File: config.mk
export PLATFORM = asap7
export DESIGN_NAME = fc_class_scheduler
export DESIGN_NICKNAME = d
export VERILOG_FILES = /design/src/rtl/fc_pkg.sv /design/src/rtl/fc_argmax_acc.sv /design/src/rtl/fc_class_scheduler.sv
export SDC_FILE = /design/constraint.sdc
export NUM_CORES = 1
export LEC_CHECK = 0
export ABC_CLOCK_PERIOD_IN_PS = 280
export BUFFER_PORTS_ARGS = -buffer_cell BUFx4_ASAP7_75t_R
export CAP_MARGIN = 20
export CORE_ASPECT_RATIO = 1.2
export CORE_MARGIN = 1.2
export CORE_UTILIZATION = 50
export CORNER = TC
export CTS_BUF_LIST = BUFx4_ASAP7_75t_R
export DETAILED_ROUTE_END_ITERATION = 10
export GPL_ROUTABILITY_DRIVEN = 0
export PLACE_DENSITY = 0.83
export SYNTH_ARGS = -nofsm -noshare
export SYNTH_HDL_FRONTEND = slang
export SYNTH_SLANG_ARGS = --single-unit
File: constraint.sdc
# times in ps, capacitances in fF
create_clock -name clk -period 280 [get_ports clk]
set_clock_uncertainty 15 [all_clocks]
set_input_delay 14 -clock clk [delete_from_list [all_inputs] [get_ports clk]]
set_output_delay 14 -clock clk [all_outputs]
set_load 10 [all_outputs]
File: src/rtl/fc_pkg.sv
`default_nettype none
// ============================================================================
// Module  : fc_pkg
// Purpose : Shared defaults, data types and FSM state encoding for the
//           fully-connected classifier scheduler.
// Contents: VEC_W / RESULT_W / NUM_CLASSES defaults, score_t, vec_t,
//           fc_sched_state_e.
// Config  : none (FC_ALL_SCORES_EN is handled in fc_class_scheduler)
// Revision: 1.0 - initial release
// ============================================================================
package fc_pkg;

   localparam int VEC_W       = 64;
   localparam int RESULT_W    = 8;
   localparam int NUM_CLASSES = 4;

   typedef logic signed [RESULT_W-1:0] score_t;
   typedef logic [VEC_W-1:0]           vec_t;

   typedef enum logic [1:0] {
      ST_IDLE  = 2'd0,
      ST_ISSUE = 2'd1,
      ST_DRAIN = 2'd2,
      ST_DONE  = 2'd3
   } fc_sched_state_e;

endpackage : fc_pkg
`default_nettype wire

File: src/rtl/fc_argmax_acc.sv
`default_nettype none
// ============================================================================
// Module  : fc_argmax_acc
// Purpose : Running signed maximum over a stream of (index, score) captures.
//           The first capture after a clear always loads; later captures
//           replace the held value only when strictly greater, so ties keep
//           the earliest (lowest) index.
// Ports   : clk, rst       - clock, synchronous active-high reset
//           clear          - start a new search (drops the held maximum)
//           cap            - capture strobe for cap_idx / cap_score
//           max_idx        - index of the current maximum
//           max_score      - current maximum score (signed)
// Revision: 1.0 - initial release
// ============================================================================
module fc_argmax_acc #(
   parameter int RESULT_W = 8,
   parameter int IDX_W    = 2
) (
   input  logic                       clk,
   input  logic                       rst,
   input  logic                       clear,
   input  logic                       cap,
   input  logic [IDX_W-1:0]           cap_idx,
   input  logic signed [RESULT_W-1:0] cap_score,
   output logic [IDX_W-1:0]           max_idx,
   output logic signed [RESULT_W-1:0] max_score
);
   import fc_pkg::*;

   logic have_max;

   always_ff @(posedge clk) begin
      if (rst || clear) begin
         have_max  <= 1'b0;
         max_idx   <= '0;
         max_score <= '0;
      end else if (cap && (!have_max || (cap_score > max_score))) begin
         have_max  <= 1'b1;
         max_idx   <= cap_idx;
         max_score <= cap_score;
      end
   end

endmodule : fc_argmax_acc
`default_nettype wire

File: src/rtl/fc_class_scheduler.sv
`default_nettype none
// ============================================================================
// Module  : fc_class_scheduler
// Purpose : Latches one pooled feature vector, drives it onto the shared FC
//           neuron, steps the neuron through every class weight set in the
//           local weight store, tracks the signed argmax of the returned
//           scores and presents class/score over a valid/ready handshake.
// Ports   : clk, rst                     - clock, sync active-high reset
//           in_valid/in_ready/in_pixels  - pooled vector input handshake
//           wgt_wr_en/addr/data          - weight store write port (IDLE only)
//           neuron_pixels/neuron_weight  - drive the FC neuron inputs
//           neuron_result                - neuron score, NEURON_LAT later
//           out_valid/out_ready          - classification handshake
//           out_class/out_score          - winning class and its score
//           out_scores                   - every class score (optional)
// Config  : `define FC_ALL_SCORES_EN adds the out_scores port.
// Revision: 1.0 - initial release
// ============================================================================
module fc_class_scheduler #(
   parameter  int NUM_CLASSES = fc_pkg::NUM_CLASSES,
   parameter  int VEC_W       = fc_pkg::VEC_W,
   parameter  int RESULT_W    = fc_pkg::RESULT_W,
   parameter  int NEURON_LAT  = 1,
   localparam int IDX_W       = $clog2(NUM_CLASSES)
) (
   input  logic                       clk,
   input  logic                       rst,
   input  logic                       in_valid,
   output logic                       in_ready,
   input  logic [VEC_W-1:0]           in_pixels,
   input  logic                       wgt_wr_en,
   input  logic [IDX_W-1:0]           wgt_wr_addr,
   input  logic [VEC_W-1:0]           wgt_wr_data,
   output logic [VEC_W-1:0]           neuron_pixels,
   output logic [VEC_W-1:0]           neuron_weight,
   input  logic [RESULT_W-1:0]        neuron_result,
`ifdef FC_ALL_SCORES_EN
   output logic [NUM_CLASSES-1:0][RESULT_W-1:0] out_scores,
`endif
   output logic                       out_valid,
   input  logic                       out_ready,
   output logic [IDX_W-1:0]           out_class,
   output logic signed [RESULT_W-1:0] out_score
);
   import fc_pkg::*;

   fc_sched_state_e  state, state_n;
   logic [VEC_W-1:0] pix_q;
   logic [VEC_W-1:0] wmem [NUM_CLASSES];
   logic [IDX_W-1:0] iss_cnt;
   logic [IDX_W-1:0] cap_cnt;
   logic             issuing;
   logic             accept;
   logic             cap_vld;
   logic             last_issue;
   logic             last_cap;
   logic             addr_ok;

   assign issuing    = (state == ST_ISSUE);
   assign accept     = (state == ST_IDLE) && in_valid;
   assign last_issue = issuing && (iss_cnt == IDX_W'(NUM_CLASSES - 1));
   assign last_cap   = cap_vld && (cap_cnt == IDX_W'(NUM_CLASSES - 1));

   // ------------------------------------------------------------------
   // Controller
   // ------------------------------------------------------------------
   always_ff @(posedge clk) begin
      if (rst) state <= ST_IDLE;
      else     state <= state_n;
   end

   always_comb begin
      state_n   = state;
      in_ready  = 1'b0;
      out_valid = 1'b0;
      unique case (state)
         ST_IDLE: begin
            in_ready = 1'b1;
            if (in_valid) state_n = ST_ISSUE;
         end
         ST_ISSUE: begin
            // A zero-latency neuron has already delivered its last score
            // in the final issue cycle, so there is nothing to drain.
            if (last_issue) state_n = (NEURON_LAT == 0) ? ST_DONE : ST_DRAIN;
         end
         ST_DRAIN: begin
            if (last_cap) state_n = ST_DONE;
         end
         ST_DONE: begin
            out_valid = 1'b1;
            if (out_ready) state_n = ST_IDLE;
         end
         default: state_n = ST_IDLE;
      endcase
   end

   // ------------------------------------------------------------------
   // Weight store: writable only while idle so a run never scores
   // against a partially updated weight set.
   // ------------------------------------------------------------------
   generate
      if (NUM_CLASSES == (1 << IDX_W)) begin : g_addr_full
         assign addr_ok = 1'b1;
      end else begin : g_addr_part
         assign addr_ok = (wgt_wr_addr < IDX_W'(NUM_CLASSES));
      end
   endgenerate

   always_ff @(posedge clk) begin
      if (rst) begin
         for (int k = 0; k < NUM_CLASSES; k++) wmem[k] <= '0;
      end else if ((state == ST_IDLE) && wgt_wr_en && addr_ok) begin
         wmem[wgt_wr_addr] <= wgt_wr_data;
      end
   end

   // ------------------------------------------------------------------
   // Vector latch and issue / capture counters
   // ------------------------------------------------------------------
   always_ff @(posedge clk) begin
      if (rst) begin
         pix_q   <= '0;
         iss_cnt <= '0;
         cap_cnt <= '0;
      end else if (accept) begin
         pix_q   <= in_pixels;
         iss_cnt <= '0;
         cap_cnt <= '0;
      end else begin
         if (issuing) iss_cnt <= iss_cnt + 1'b1;
         if (cap_vld) cap_cnt <= cap_cnt + 1'b1;
      end
   end

   // Capture strobe: the issue-valid bit delayed by the neuron latency
   // marks the cycle in which that class's score is on neuron_result.
   generate
      if (NEURON_LAT == 0) begin : g_lat_zero
         assign cap_vld = issuing;
      end else begin : g_lat_pipe
         logic [NEURON_LAT-1:0] iss_pipe;
         always_ff @(posedge clk) begin
            if (rst) iss_pipe <= '0;
            else     iss_pipe <= (iss_pipe << 1) | NEURON_LAT'(issuing);
         end
         assign cap_vld = iss_pipe[NEURON_LAT-1];
      end
   endgenerate

   // ------------------------------------------------------------------
   // Argmax and outputs
   // ------------------------------------------------------------------
   fc_argmax_acc #(
      .RESULT_W (RESULT_W),
      .IDX_W    (IDX_W)
   ) u_argmax (
      .clk       (clk),
      .rst       (rst),
      .clear     (accept),
      .cap       (cap_vld),
      .cap_idx   (cap_cnt),
      .cap_score (neuron_result),
      .max_idx   (out_class),
      .max_score (out_score)
   );

`ifdef FC_ALL_SCORES_EN
   always_ff @(posedge clk) begin
      if (rst)          out_scores          <= '0;
      else if (cap_vld) out_scores[cap_cnt] <= neuron_result;
   end
`endif

   assign neuron_pixels = pix_q;
   assign neuron_weight = issuing ? wmem[iss_cnt] : wmem[0];

endmodule : fc_class_scheduler
`default_nettype wire

==> results of run 1 <==
sequential cells by signal, indices dropped and copies added (netlist names), named ones only:
| register | count |
|---|---|
| state | 2 |
| u_argmax.max_score | 8 |
| iss_cnt | 2 |
| u_argmax.have_max | 1 |
| u_argmax.max_idx | 2 |
| neuron_pixels | 64 |
| wmem | 256 |
| cap_vld | 1 |
| cap_cnt | 2 |
per-stage QoR:
stage | power (W) | util [%] | area, sq um
2_1_floorplan | 0.00211 | - | 226
4_1_cts | 0.00340 | 69.7 | 309
5_1_grt | 0.00363 | 77.5 | 343
3_3_place_gp | 0.00228 | 57.2 | 253
3_5_place_dp | 0.00228 | 57.2 | 253
6_report | 0.00357 | 77.5 | 343
layout by cell type, fill, tap and decap left out, drive strengths merged:
master  synthesis  routed
AO221           2       2
AOI21           3       3
NOR2            7       7
OR3            69      69
XOR2            4       4
AO211           1       1
OAI21         130     130
NAND2           8       8
AND3           67      69
INV           210     223
AO21          206     206
OAI22          65      65
OA21          130     130
OR2            67      67
AND5            1       1
OA211          76      76
DFFHQN        340     340
OA22           65      65
AOI22           2       2
AND4            4       4
AND2           71      71
BUF           149    1238
area by class of cell:
type / count / area, sq um
clock buffers: 78 / 7.96
clock inverters: 13 / 0.802
fillers: 1435 / 99.6
inverters: 210 / 9.33
multi-input cells: 980 / 104
flip-flops and latches: 340 / 99.2
well taps: 170 / 4.96
repair buffers: 1160 / 117
path summary, 6_finish.rpt:
check / slack (ps) / cells past startpoint / to
worst min-delay path: 9 / 8 / state[1]
worst min register to register: 50 / 2 / wmem[1][39]
worst max register to register: -53 / 9 / wmem[1][11]
worst max-delay path: -110 / 7 / neuron_weight[40]
report_power, final:
part	internal [W]	switching, W
clock network	0.000504	0.000542
logic	0.000481	0.000457
registers	0.00154	0.0000503
per-layer routing:
layer / track usage [%] / vias up / part of all wire, %
M1: - / 7890 / -
M2: 27.5 / 11676 / 28
M3: 29.7 / 2222 / 52
M4: 6.10 / 378 / 15
M5: 3.55 / 0 / 5.0
M6: 0 / 0 / 0
M7: 0.0406 / - / 0
worst reg2reg max path: cells and delay by family, from the launching register on:
kind	cells	stage delay, ps
buf+inv	4	98
compound gates	2	40
flops	1	60
simple gates	3	103
cell families after synthesis:
family	Yosys count	share of synthesized area [%]
compound gates	680	33.6
buf+inv	359	10.5
flops	340	44.1
simple gates	294	11.5
xor+xnor	4	0.285
what timing repair did:
item,4_1_cts,5_1_grt
hold endpoints to repair,336,82
cloned,32,42
setup buffers,17,30
hold buffers,439,256
gates resized for setup,273,180
setup endpoints to repair,293,346
pin swaps,68,31
==> results.py, run 1 <==
metrics = {
    "timing": {
        "fin_crit_sh_pct": 139,
        "rsz0062_at_grt": "yes",
        "layout_setup_ws_ps": -110,
        "slew_violations": 0,
        "hold_ws_ps": 8.83,
        "fin_tns_setup_ps": -15292,
        "max_freq_ghz": 2.57,
        "final-setup-viol-count": 344,
        "finalCriticalPeriod_ps": 390,
        "worstMarginPinSlew_ps": 231,
        "max_slew_margin_pct": 27.7,
        "finalHoldViolations": 0,
    },
    "clocking": {
        "clock_latency_ps": 106,
        "cts_tree": "built",
        "htreeDepth": 2,
        "cts_buffer_depth": 3,
        "clockRootBuffer": "BUFx4",
        "clock_sinks": 340,
        "path_clk_slew_ps": 20,
        "cts_buffers": 57,
    },
    "logic_synthesis": {
        "syn_area_sq_um": 225,
        "yosysUniqueCellTypes": 29,
        "netlist.area_leader.share_pct": 44.1,
        "yosys_register_bits": 340,
        "synth_area_leaders": "DFFHQNx1 (44%), AO21x1 (8.0%), OAI21x1 (6.7%), OA21x2 (5.9%), OA22x2 (4.2%)",
        "syn_nets": 1820,
        "synthTopCellsByCount": "DFFHQNx1 (340), INVx1 (209), AO21x1 (206)",
        "syn_inst": 1677,
        "ys_warn_count": 1,
        "avgSynthCellArea_sq_um": 0.134,
        "async_reset_ff_share_pct": 0,
        "yosysMostFrequentCell": "DFFHQNx1",
        "synth_area_leader_cell": "DFFHQNx1",
        "ys_seq_area_share_pct": 44.1,
        "synth-main-ff-cell": "DFFHQNx1",
    },
    "detailed_routing": {
        "drt_wl_total_um": 8110,
        "post-route-drc-count": 0,
        "via_per_inst": 7.51,
        "post_drt_wl_per_cell_um": 2.75,
        "wl_m2_um": 2280,
        "postRouteAntennaNets": 0,
        "drtPass1Iterations": 4,
        "wl_m4_um": 1240,
        "m3_length_um": 4190,
        "num_vias": 22166,
        "drtIter0Drc": 428,
    },
    "critical_path": {
        "worstSetupStartpointType": "register",
        "cpLargestDelayFamily": "buffers and inverters",
        "crit_top_cell": "BUFx6f",
        "r2r_start": "state[1]",
        "cpPeakStageDelay_ps": 73,
        "critical_path_buf_inv_count": 4,
        "cp.arrival_ps": 361,
        "crit_slowest_cell": "DFFHQNx2",
        "critPathKind": "register to primary output",
        "crit_chain": "BUFx6f, INVx6, NAND2x2, BUFx12f, OA22x2, OAI22x1, BUFx6f",
        "critPathMaxFanout": 29,
        "cp.required_ps": 251,
        "end_kind": "primary output",
    },
    "run_status": {
        "outcome": "finished with violations",
        "violations": "setup timing",
    },
    "global_route": {
        "grt_max_degree": 95,
        "grt_pass1_wl_um": 9920,
        "grt_pass1_vias": 18738,
        "grt_use_total_pct": 13.8,
        "overflow": 0,
    },
    "final_layout": {
        "insertedDiodeCount": 0,
        "syn_to_final_growth_pct": 52.5,
        "fin_cells": 2951,
        "drive_gt1_share_pct": 60.4,
        "finalNetCount": 2892,
    },
    "die": {
        "fp.dieW_um": 21.8,
        "die-height_um": 25.6,
        "top_level_ports": 283,
        "coreArea_sq_um": 442,
        "rows": 85,
        "start_util_pct": 50.8,
        "dieArea_sq_um": 557,
    },
    "pwr": {
        "powerDensity_nw_per_um2": 10400,
        "power.leakage_nw": 398,
        "peakVddDrop_v": 0.00387,
    },
    "run": {
        "max_cap_viol_count": 0,
    },
    "placement": {
        "pre_cts_ws_ps": -17.0,
        "io_buffers": 282,
        "hpwl_um": 3440,
        "dp_cells": 2052,
    },
    "worst_hold_path": {
        "hp-class": "primary input to register",
        "worstHoldStart": "out_ready",
    },
}
No activity file was read; power rests on OpenSTA's default activity.
==> inputs of run 2 (changes only) <==
--- a/config.mk
+++ b/config.mk
@@ -16,6 +16,7 @@
 export DETAILED_ROUTE_END_ITERATION = 10
 export GPL_ROUTABILITY_DRIVEN = 0
 export PLACE_DENSITY = 0.83
+export SKIP_CTS_REPAIR_TIMING = 1
 export SYNTH_ARGS = -nofsm -noshare
 export SYNTH_HDL_FRONTEND = slang
 export SYNTH_SLANG_ARGS = --single-unit
==> run 2 against run 1 <==
Against the previous run:
- the flow finishes with violations (hold timing, setup timing)
- clock power about the same
- power decreased by 4.2%
- register-to-register slack better by 15 ps
- sequential share of layout area is 3.2 points higher
- count of clock-buffer cells in the layout unchanged
- core utilization decreased by 7.7 points
- cell count down 11%
- cell area shrank 9.9%
- non-clock buffer count shrank 308
- via count decreased by 12%
- critical endpoint is now neuron_weight[42]
==> results.py, run 2 (synthesized netlist as in run 1, its figures left out) <==
metrics = {
    "detailed_routing": {
        "top_layer": "M5",
        "drtPass1Iterations": 4,
        "drt_wl_total_um": 6480,
        "wl_m4_um": 976,
        "via_per_inst": 7.35,
        "post_drt_wl_per_cell_um": 2.45,
        "drtIter0Drc": 423,
        "postRouteAntennaNets": 0,
        "wl_m2_um": 2020,
        "m3_length_um": 3270,
        "post-route-drc-count": 0,
        "num_vias": 19403,
    },
    "final_layout": {
        "largest_register_ffs": 256,
        "fillers": 1715,
        "finalNetCount": 2582,
        "insertedDiodeCount": 0,
        "final_common_cell": "BUFx2",
        "mostFrequentLayoutCells": "BUFx2 (442), DFFHQNx1 (338), BUFx4 (298)",
        "fin_cells": 2641,
        "syn_to_final_growth_pct": 37.4,
        "drive_gt1_share_pct": 55.5,
        "regMostFlops": "wmem",
    },
    "timing": {
        "final-setup-viol-count": 350,
        "fin_crit_sh_pct": 140,
        "rsz0062_at_grt": "yes",
        "fin_tns_setup_ps": -11640,
        "worstMarginPinSlew_ps": 242,
        "layout_setup_ws_ps": -112,
        "max_slew_margin_pct": 24.4,
        "hold_ws_ps": -65.1,
        "max_freq_ghz": 2.55,
        "finalCriticalPeriod_ps": 392,
        "slew_violations": 0,
        "finalHoldViolations": 77,
    },
    "run_status": {
        "outcome": "finished with violations",
        "violations": "hold timing, setup timing",
    },
    "clocking": {
        "path_clk_slew_ps": 20,
        "clock_latency_ps": 104,
        "htreeDepth": 2,
        "cts_buffer_depth": 3,
        "cts_tree": "built",
        "clockRootBuffer": "BUFx4",
        "clock_sinks": 340,
        "cts_buffers": 57,
    },
    "pwr": {
        "peakVddDrop_v": 0.00352,
        "p_comb_share_pct": 23.6,
        "p_clk_share_pct": 30.0,
        "p_switching_w": 0.000983,
        "swShare_pct": 28.7,
        "intPower_w": 0.00244,
        "powerDensity_nw_per_um2": 11100,
        "share_seq_of_total_power_pct": 46.3,
        "power.leakage_nw": 341,
    },
    "die": {
        "dieArea_sq_um": 557,
        "start_util_pct": 50.8,
        "fp.dieW_um": 21.8,
        "rows": 85,
        "die-height_um": 25.6,
        "coreArea_sq_um": 442,
        "top_level_ports": 283,
    },
    "placement": {
        "io_buffers": 282,
        "pre_cts_ws_ps": -17.0,
        "hpwl_um": 3440,
        "dp_cells": 2052,
    },
    "critical_path": {
        "critPathMaxFanout": 32,
        "r2r_start": "state[1]",
        "end_kind": "primary output",
        "reg2reg_slack_ps": -38,
        "cp.arrival_ps": 363,
        "critPathKind": "register to primary output",
        "worstSetupStartpointType": "register",
        "cp.required_ps": 251,
        "worstReg2RegEnd": "wmem[1][28]",
        "r2r_cells": 10,
    },
    "worst_hold_path": {
        "worstHoldStart": "in_pixels[55]",
        "hp-class": "primary input to register",
        "whs_path_depth": 2,
        "min_to": "neuron_pixels[55]",
    },
    "global_route": {
        "grt_use_total_pct": 10.7,
        "overflow": 0,
        "grt_pass1_vias": 15395,
        "grt_pass1_wl_um": 7880,
        "grt_max_degree": 95,
    },
    "run": {
        "max_cap_viol_count": 0,
    },
}
==> run 2: changes by cell type in the layout (fill, tap and decap cells not counted), sizes merged <==
cell,before,now
BUF,1238,930
AND3,69,67
==> run 2: worst max path at each step <==
stage	start	end	slack, ps
after floorplan	state[1]	wmem[0][10]	-36
after global placement	state[0]	wmem[2][19]	-9
after detailed placement	u_argmax.max_score[1]	u_argmax.max_score[4]	-17
after CTS	state[0]	neuron_weight[19]	-115
after global routing	register	neuron_weight[45]	-127
final	register	neuron_weight[42]	-112
==> run 2: critical path, stage by stage (launching register included) <==
cell      delay, ps
DFFHQNx2         81
BUFx12f          31
AND2x2           33
AO21x1           25
OA22x2           30
OAI22x1          17
BUFx6f           26
==> run 2: per-layer routing <==
layer / GRT usage [%] / up-vias
M7: 0 / -
M6: 0 / 0
M5: 2.46 / 0
M4: 6.00 / 238
M3: 21.2 / 1687
M2: 22.9 / 10212
M1: - / 7266
==> run 2: through the flow <==
step | area, sq um | total power (W) | hold WS, ps | util, %
2_1_floorplan | 226 | 0.00211 | 6.44 | -
3_3_place_gp | 253 | 0.00228 | 33.7 | 57.2
3_5_place_dp | 253 | 0.00228 | 33.7 | 57.2
4_1_cts | 262 | 0.00326 | -81.7 | 59.2
5_1_grt | 309 | 0.00349 | -75.5 | 69.8
6_report | 309 | 0.00343 | -65.1 | 69.8
==> run 2: area by class of cell <==
cell class	count	area [sq um]	area share, %
clock buffer	78	7.96	2.58
clock inverter	13	0.802	0.260
inverter	210	9.27	3.00
multi-input combinational	978	102	33.2
sequential	340	99.2	32.1
tap	170	4.96	1.61
timing repair buffer	852	84.2	27.3
==> run 2: power by group through the flow <==
stage	registers (W)	clock network, W	logic [W]
2_1_floorplan	0.00163	0	0.000478
3_3_place_gp	0.00164	0	0.000642
3_5_place_dp	0.00164	0	0.000647
4_1_cts	0.00159	0.00102	0.000650
5_1_grt	0.00159	0.00107	0.000833
6_report	0.00159	0.00103	0.000810
==> inputs of run 3 (changes only) <==
==> constraint.sdc (replaced) <==
# times in ps, capacitances in fF
create_clock -name clk -period 280 [get_ports clk]
set_clock_uncertainty 15 [all_clocks]
set_input_delay 42 -clock clk [delete_from_list [all_inputs] [get_ports clk]]
set_output_delay 42 -clock clk [all_outputs]
set_load 10 [all_outputs]
==> run 3 against run 2 <==
Against the previous run:
- the run ends with setup timing unresolved
- first-iteration DRC count fell by 6.6%
- critical path depth fell by 2
- non-clock buffer count rose by 85
==> results.py, run 3 (synthesized netlist as in run 1, its figures left out) <==
metrics = {
    "run_status": {
        "outcome": "finished with violations",
        "violations": "setup timing",
    },
    "critical_path": {
        "cp.required_ps": 223,
        "worstSetupStartpointType": "register",
        "r2r_start": "state[1]",
        "critPathMaxFanout": 38,
        "critPathKind": "register to primary output",
        "critical_path_buf_inv_count": 2,
        "crit_slowest_cell": "DFFHQNx2",
        "crit_chain": "BUFx4f, OA22x2, OAI22x1, BUFx6f",
        "cpPeakStageDelay_ps": 82,
        "cp.arrival_ps": 361,
        "end_kind": "primary output",
        "cpLargestDelayFamily": "flip-flops",
    },
    "detailed_routing": {
        "drtPass1Iterations": 4,
        "drtIter0Drc": 395,
        "postRouteAntennaNets": 0,
        "num_vias": 20110,
        "post_drt_wl_per_cell_um": 2.58,
        "post-route-drc-count": 0,
        "via_per_inst": 7.40,
        "drt_wl_total_um": 7000,
    },
    "clocking": {
        "clock_sinks": 340,
        "cts_buffer_depth": 3,
        "htreeDepth": 2,
        "clockRootBuffer": "BUFx4",
        "clock_latency_ps": 104,
        "path_clk_slew_ps": 18,
        "cts_tree": "built",
        "cts_buffers": 56,
    },
    "timing": {
        "layout_setup_ws_ps": -138,
        "finalCriticalPeriod_ps": 418,
        "fin_crit_sh_pct": 149,
        "hold_ws_ps": 8.22,
        "max_slew_margin_pct": 20.2,
        "finalHoldViolations": 0,
        "final-setup-viol-count": 334,
        "max_freq_ghz": 2.40,
        "rsz0062_at_grt": "yes",
        "worstMarginPinSlew_ps": 255,
        "slew_violations": 0,
    },
    "worst_hold_path": {
        "worstHoldStart": "wgt_wr_data[19]",
        "hp-class": "primary input to register",
    },
    "final_layout": {
        "insertedDiodeCount": 0,
        "finalNetCount": 2667,
        "design_area_sq_um": 324,
        "syn_to_final_growth_pct": 44.2,
        "largest_register_ffs": 256,
        "mostFrequentLayoutCells": "BUFx2 (451), DFFHQNx1 (338), BUFx4 (293)",
        "regMostFlops": "wmem",
        "drive_gt1_share_pct": 57.1,
        "fillers": 1707,
        "final_common_cell": "BUFx2",
    },
    "pwr": {
        "intPower_w": 0.00247,
        "powerDensity_nw_per_um2": 10600,
        "p_clk_share_pct": 28.7,
        "power.leakage_nw": 376,
        "share_seq_of_total_power_pct": 46.1,
        "peakVddDrop_v": 0.00338,
        "swShare_pct": 28.4,
        "p_comb_share_pct": 25.2,
        "p_switching_w": 0.000978,
        "finalPower_w": 0.00345,
    },
    "placement": {
        "placed_area_sq_um": 255,
        "hpwl_um": 3540,
        "io_buffers": 282,
    },
    "global_route": {
        "overflow": 0,
        "grt_pass1_vias": 15369,
        "grt_use_total_pct": 10.9,
        "grt_pass1_wl_um": 7940,
        "grt_max_degree": 81,
    },
    "die": {
        "dieArea_sq_um": 557,
        "start_util_pct": 50.8,
        "fp.dieW_um": 21.8,
        "die-height_um": 25.6,
        "rows": 85,
        "top_level_ports": 283,
        "coreArea_sq_um": 442,
    },
    "run": {
        "max_cap_viol_count": 0,
    },
}
-- run 3: changes by cell type in the layout (fill, tap and decap cells not counted), moves of 4 or more --
cell,before,now
AND2x2,70,65
AND2x4,1,6
BUFx12f,29,67
BUFx2,442,451
BUFx3,30,47
BUFx4,298,293
BUFx4f,9,17
BUFx6f,118,134
INVx1,206,200
INVx2,13,9
-- run 3: metrics by stage --
step	TNS [ps]	setup slack (ps)	std cells	util, %
6_report	-15077	-138	2717	73.3
5_1_grt	-18268	-147	2717	73.3
4_1_cts	-12277	-138	2151	59.5
3_5_place_dp	-3649	-24.9	2070	57.7
3_3_place_gp	-3123	-21.3	2070	57.7
2_1_floorplan	-8756	-35.7	1677	-
-- run 3: power groups by stage --
stage               Clock (W)  Sequential [W]  Combinational [W]
global route          0.00104         0.00159           0.000890
detailed placement          0         0.00164           0.000650
floorplan                   0         0.00163           0.000478
global placement            0         0.00164           0.000645
CTS                  0.000984         0.00159           0.000653
finish               0.000989         0.00159           0.000868
-- run 3: worst paths after layout --
kind	to	slack (ps)	cells after the start
setup / recovery	neuron_weight[32]	-138	4
hold reg to reg	wmem[1][31]	51	2
hold / removal	wmem[2][19]	8	5
setup reg to reg	wmem[1][16]	-41	10
-- run 3: cell type report --
type                            count  area (sq um)  area share (%)
Multi-Input combinational cell    979           103            31.8
Clock buffer                       77          7.86            2.42
Tap cell                          170          4.96            1.53
Inverter                          210          9.45            2.92
Timing Repair Buffer              937          99.5            30.7
Clock inverter                      4         0.233          0.0720
Sequential cell                   340          99.2            30.6
-- run 3: worst min-delay path, cell delays in order --
cell and delay, ps:
BUFx2 15, BUFx2 17, BUFx4 24, BUFx2 21
AO21x1 21
-- run 3: layer usage --
| layer | global-route usage [%] | up-vias | wire [um] |
|---|---|---|---|
| M5 | 2.51 | 4 | 221 |
| M6 | 0 | 0 | 0 |
| M1 | - | 7428 | - |
| M7 | 0 | - | 0 |
| M4 | 6.38 | 253 | 1040 |
| M3 | 21.3 | 1752 | 3590 |
| M2 | 23.1 | 10673 | 2160 |
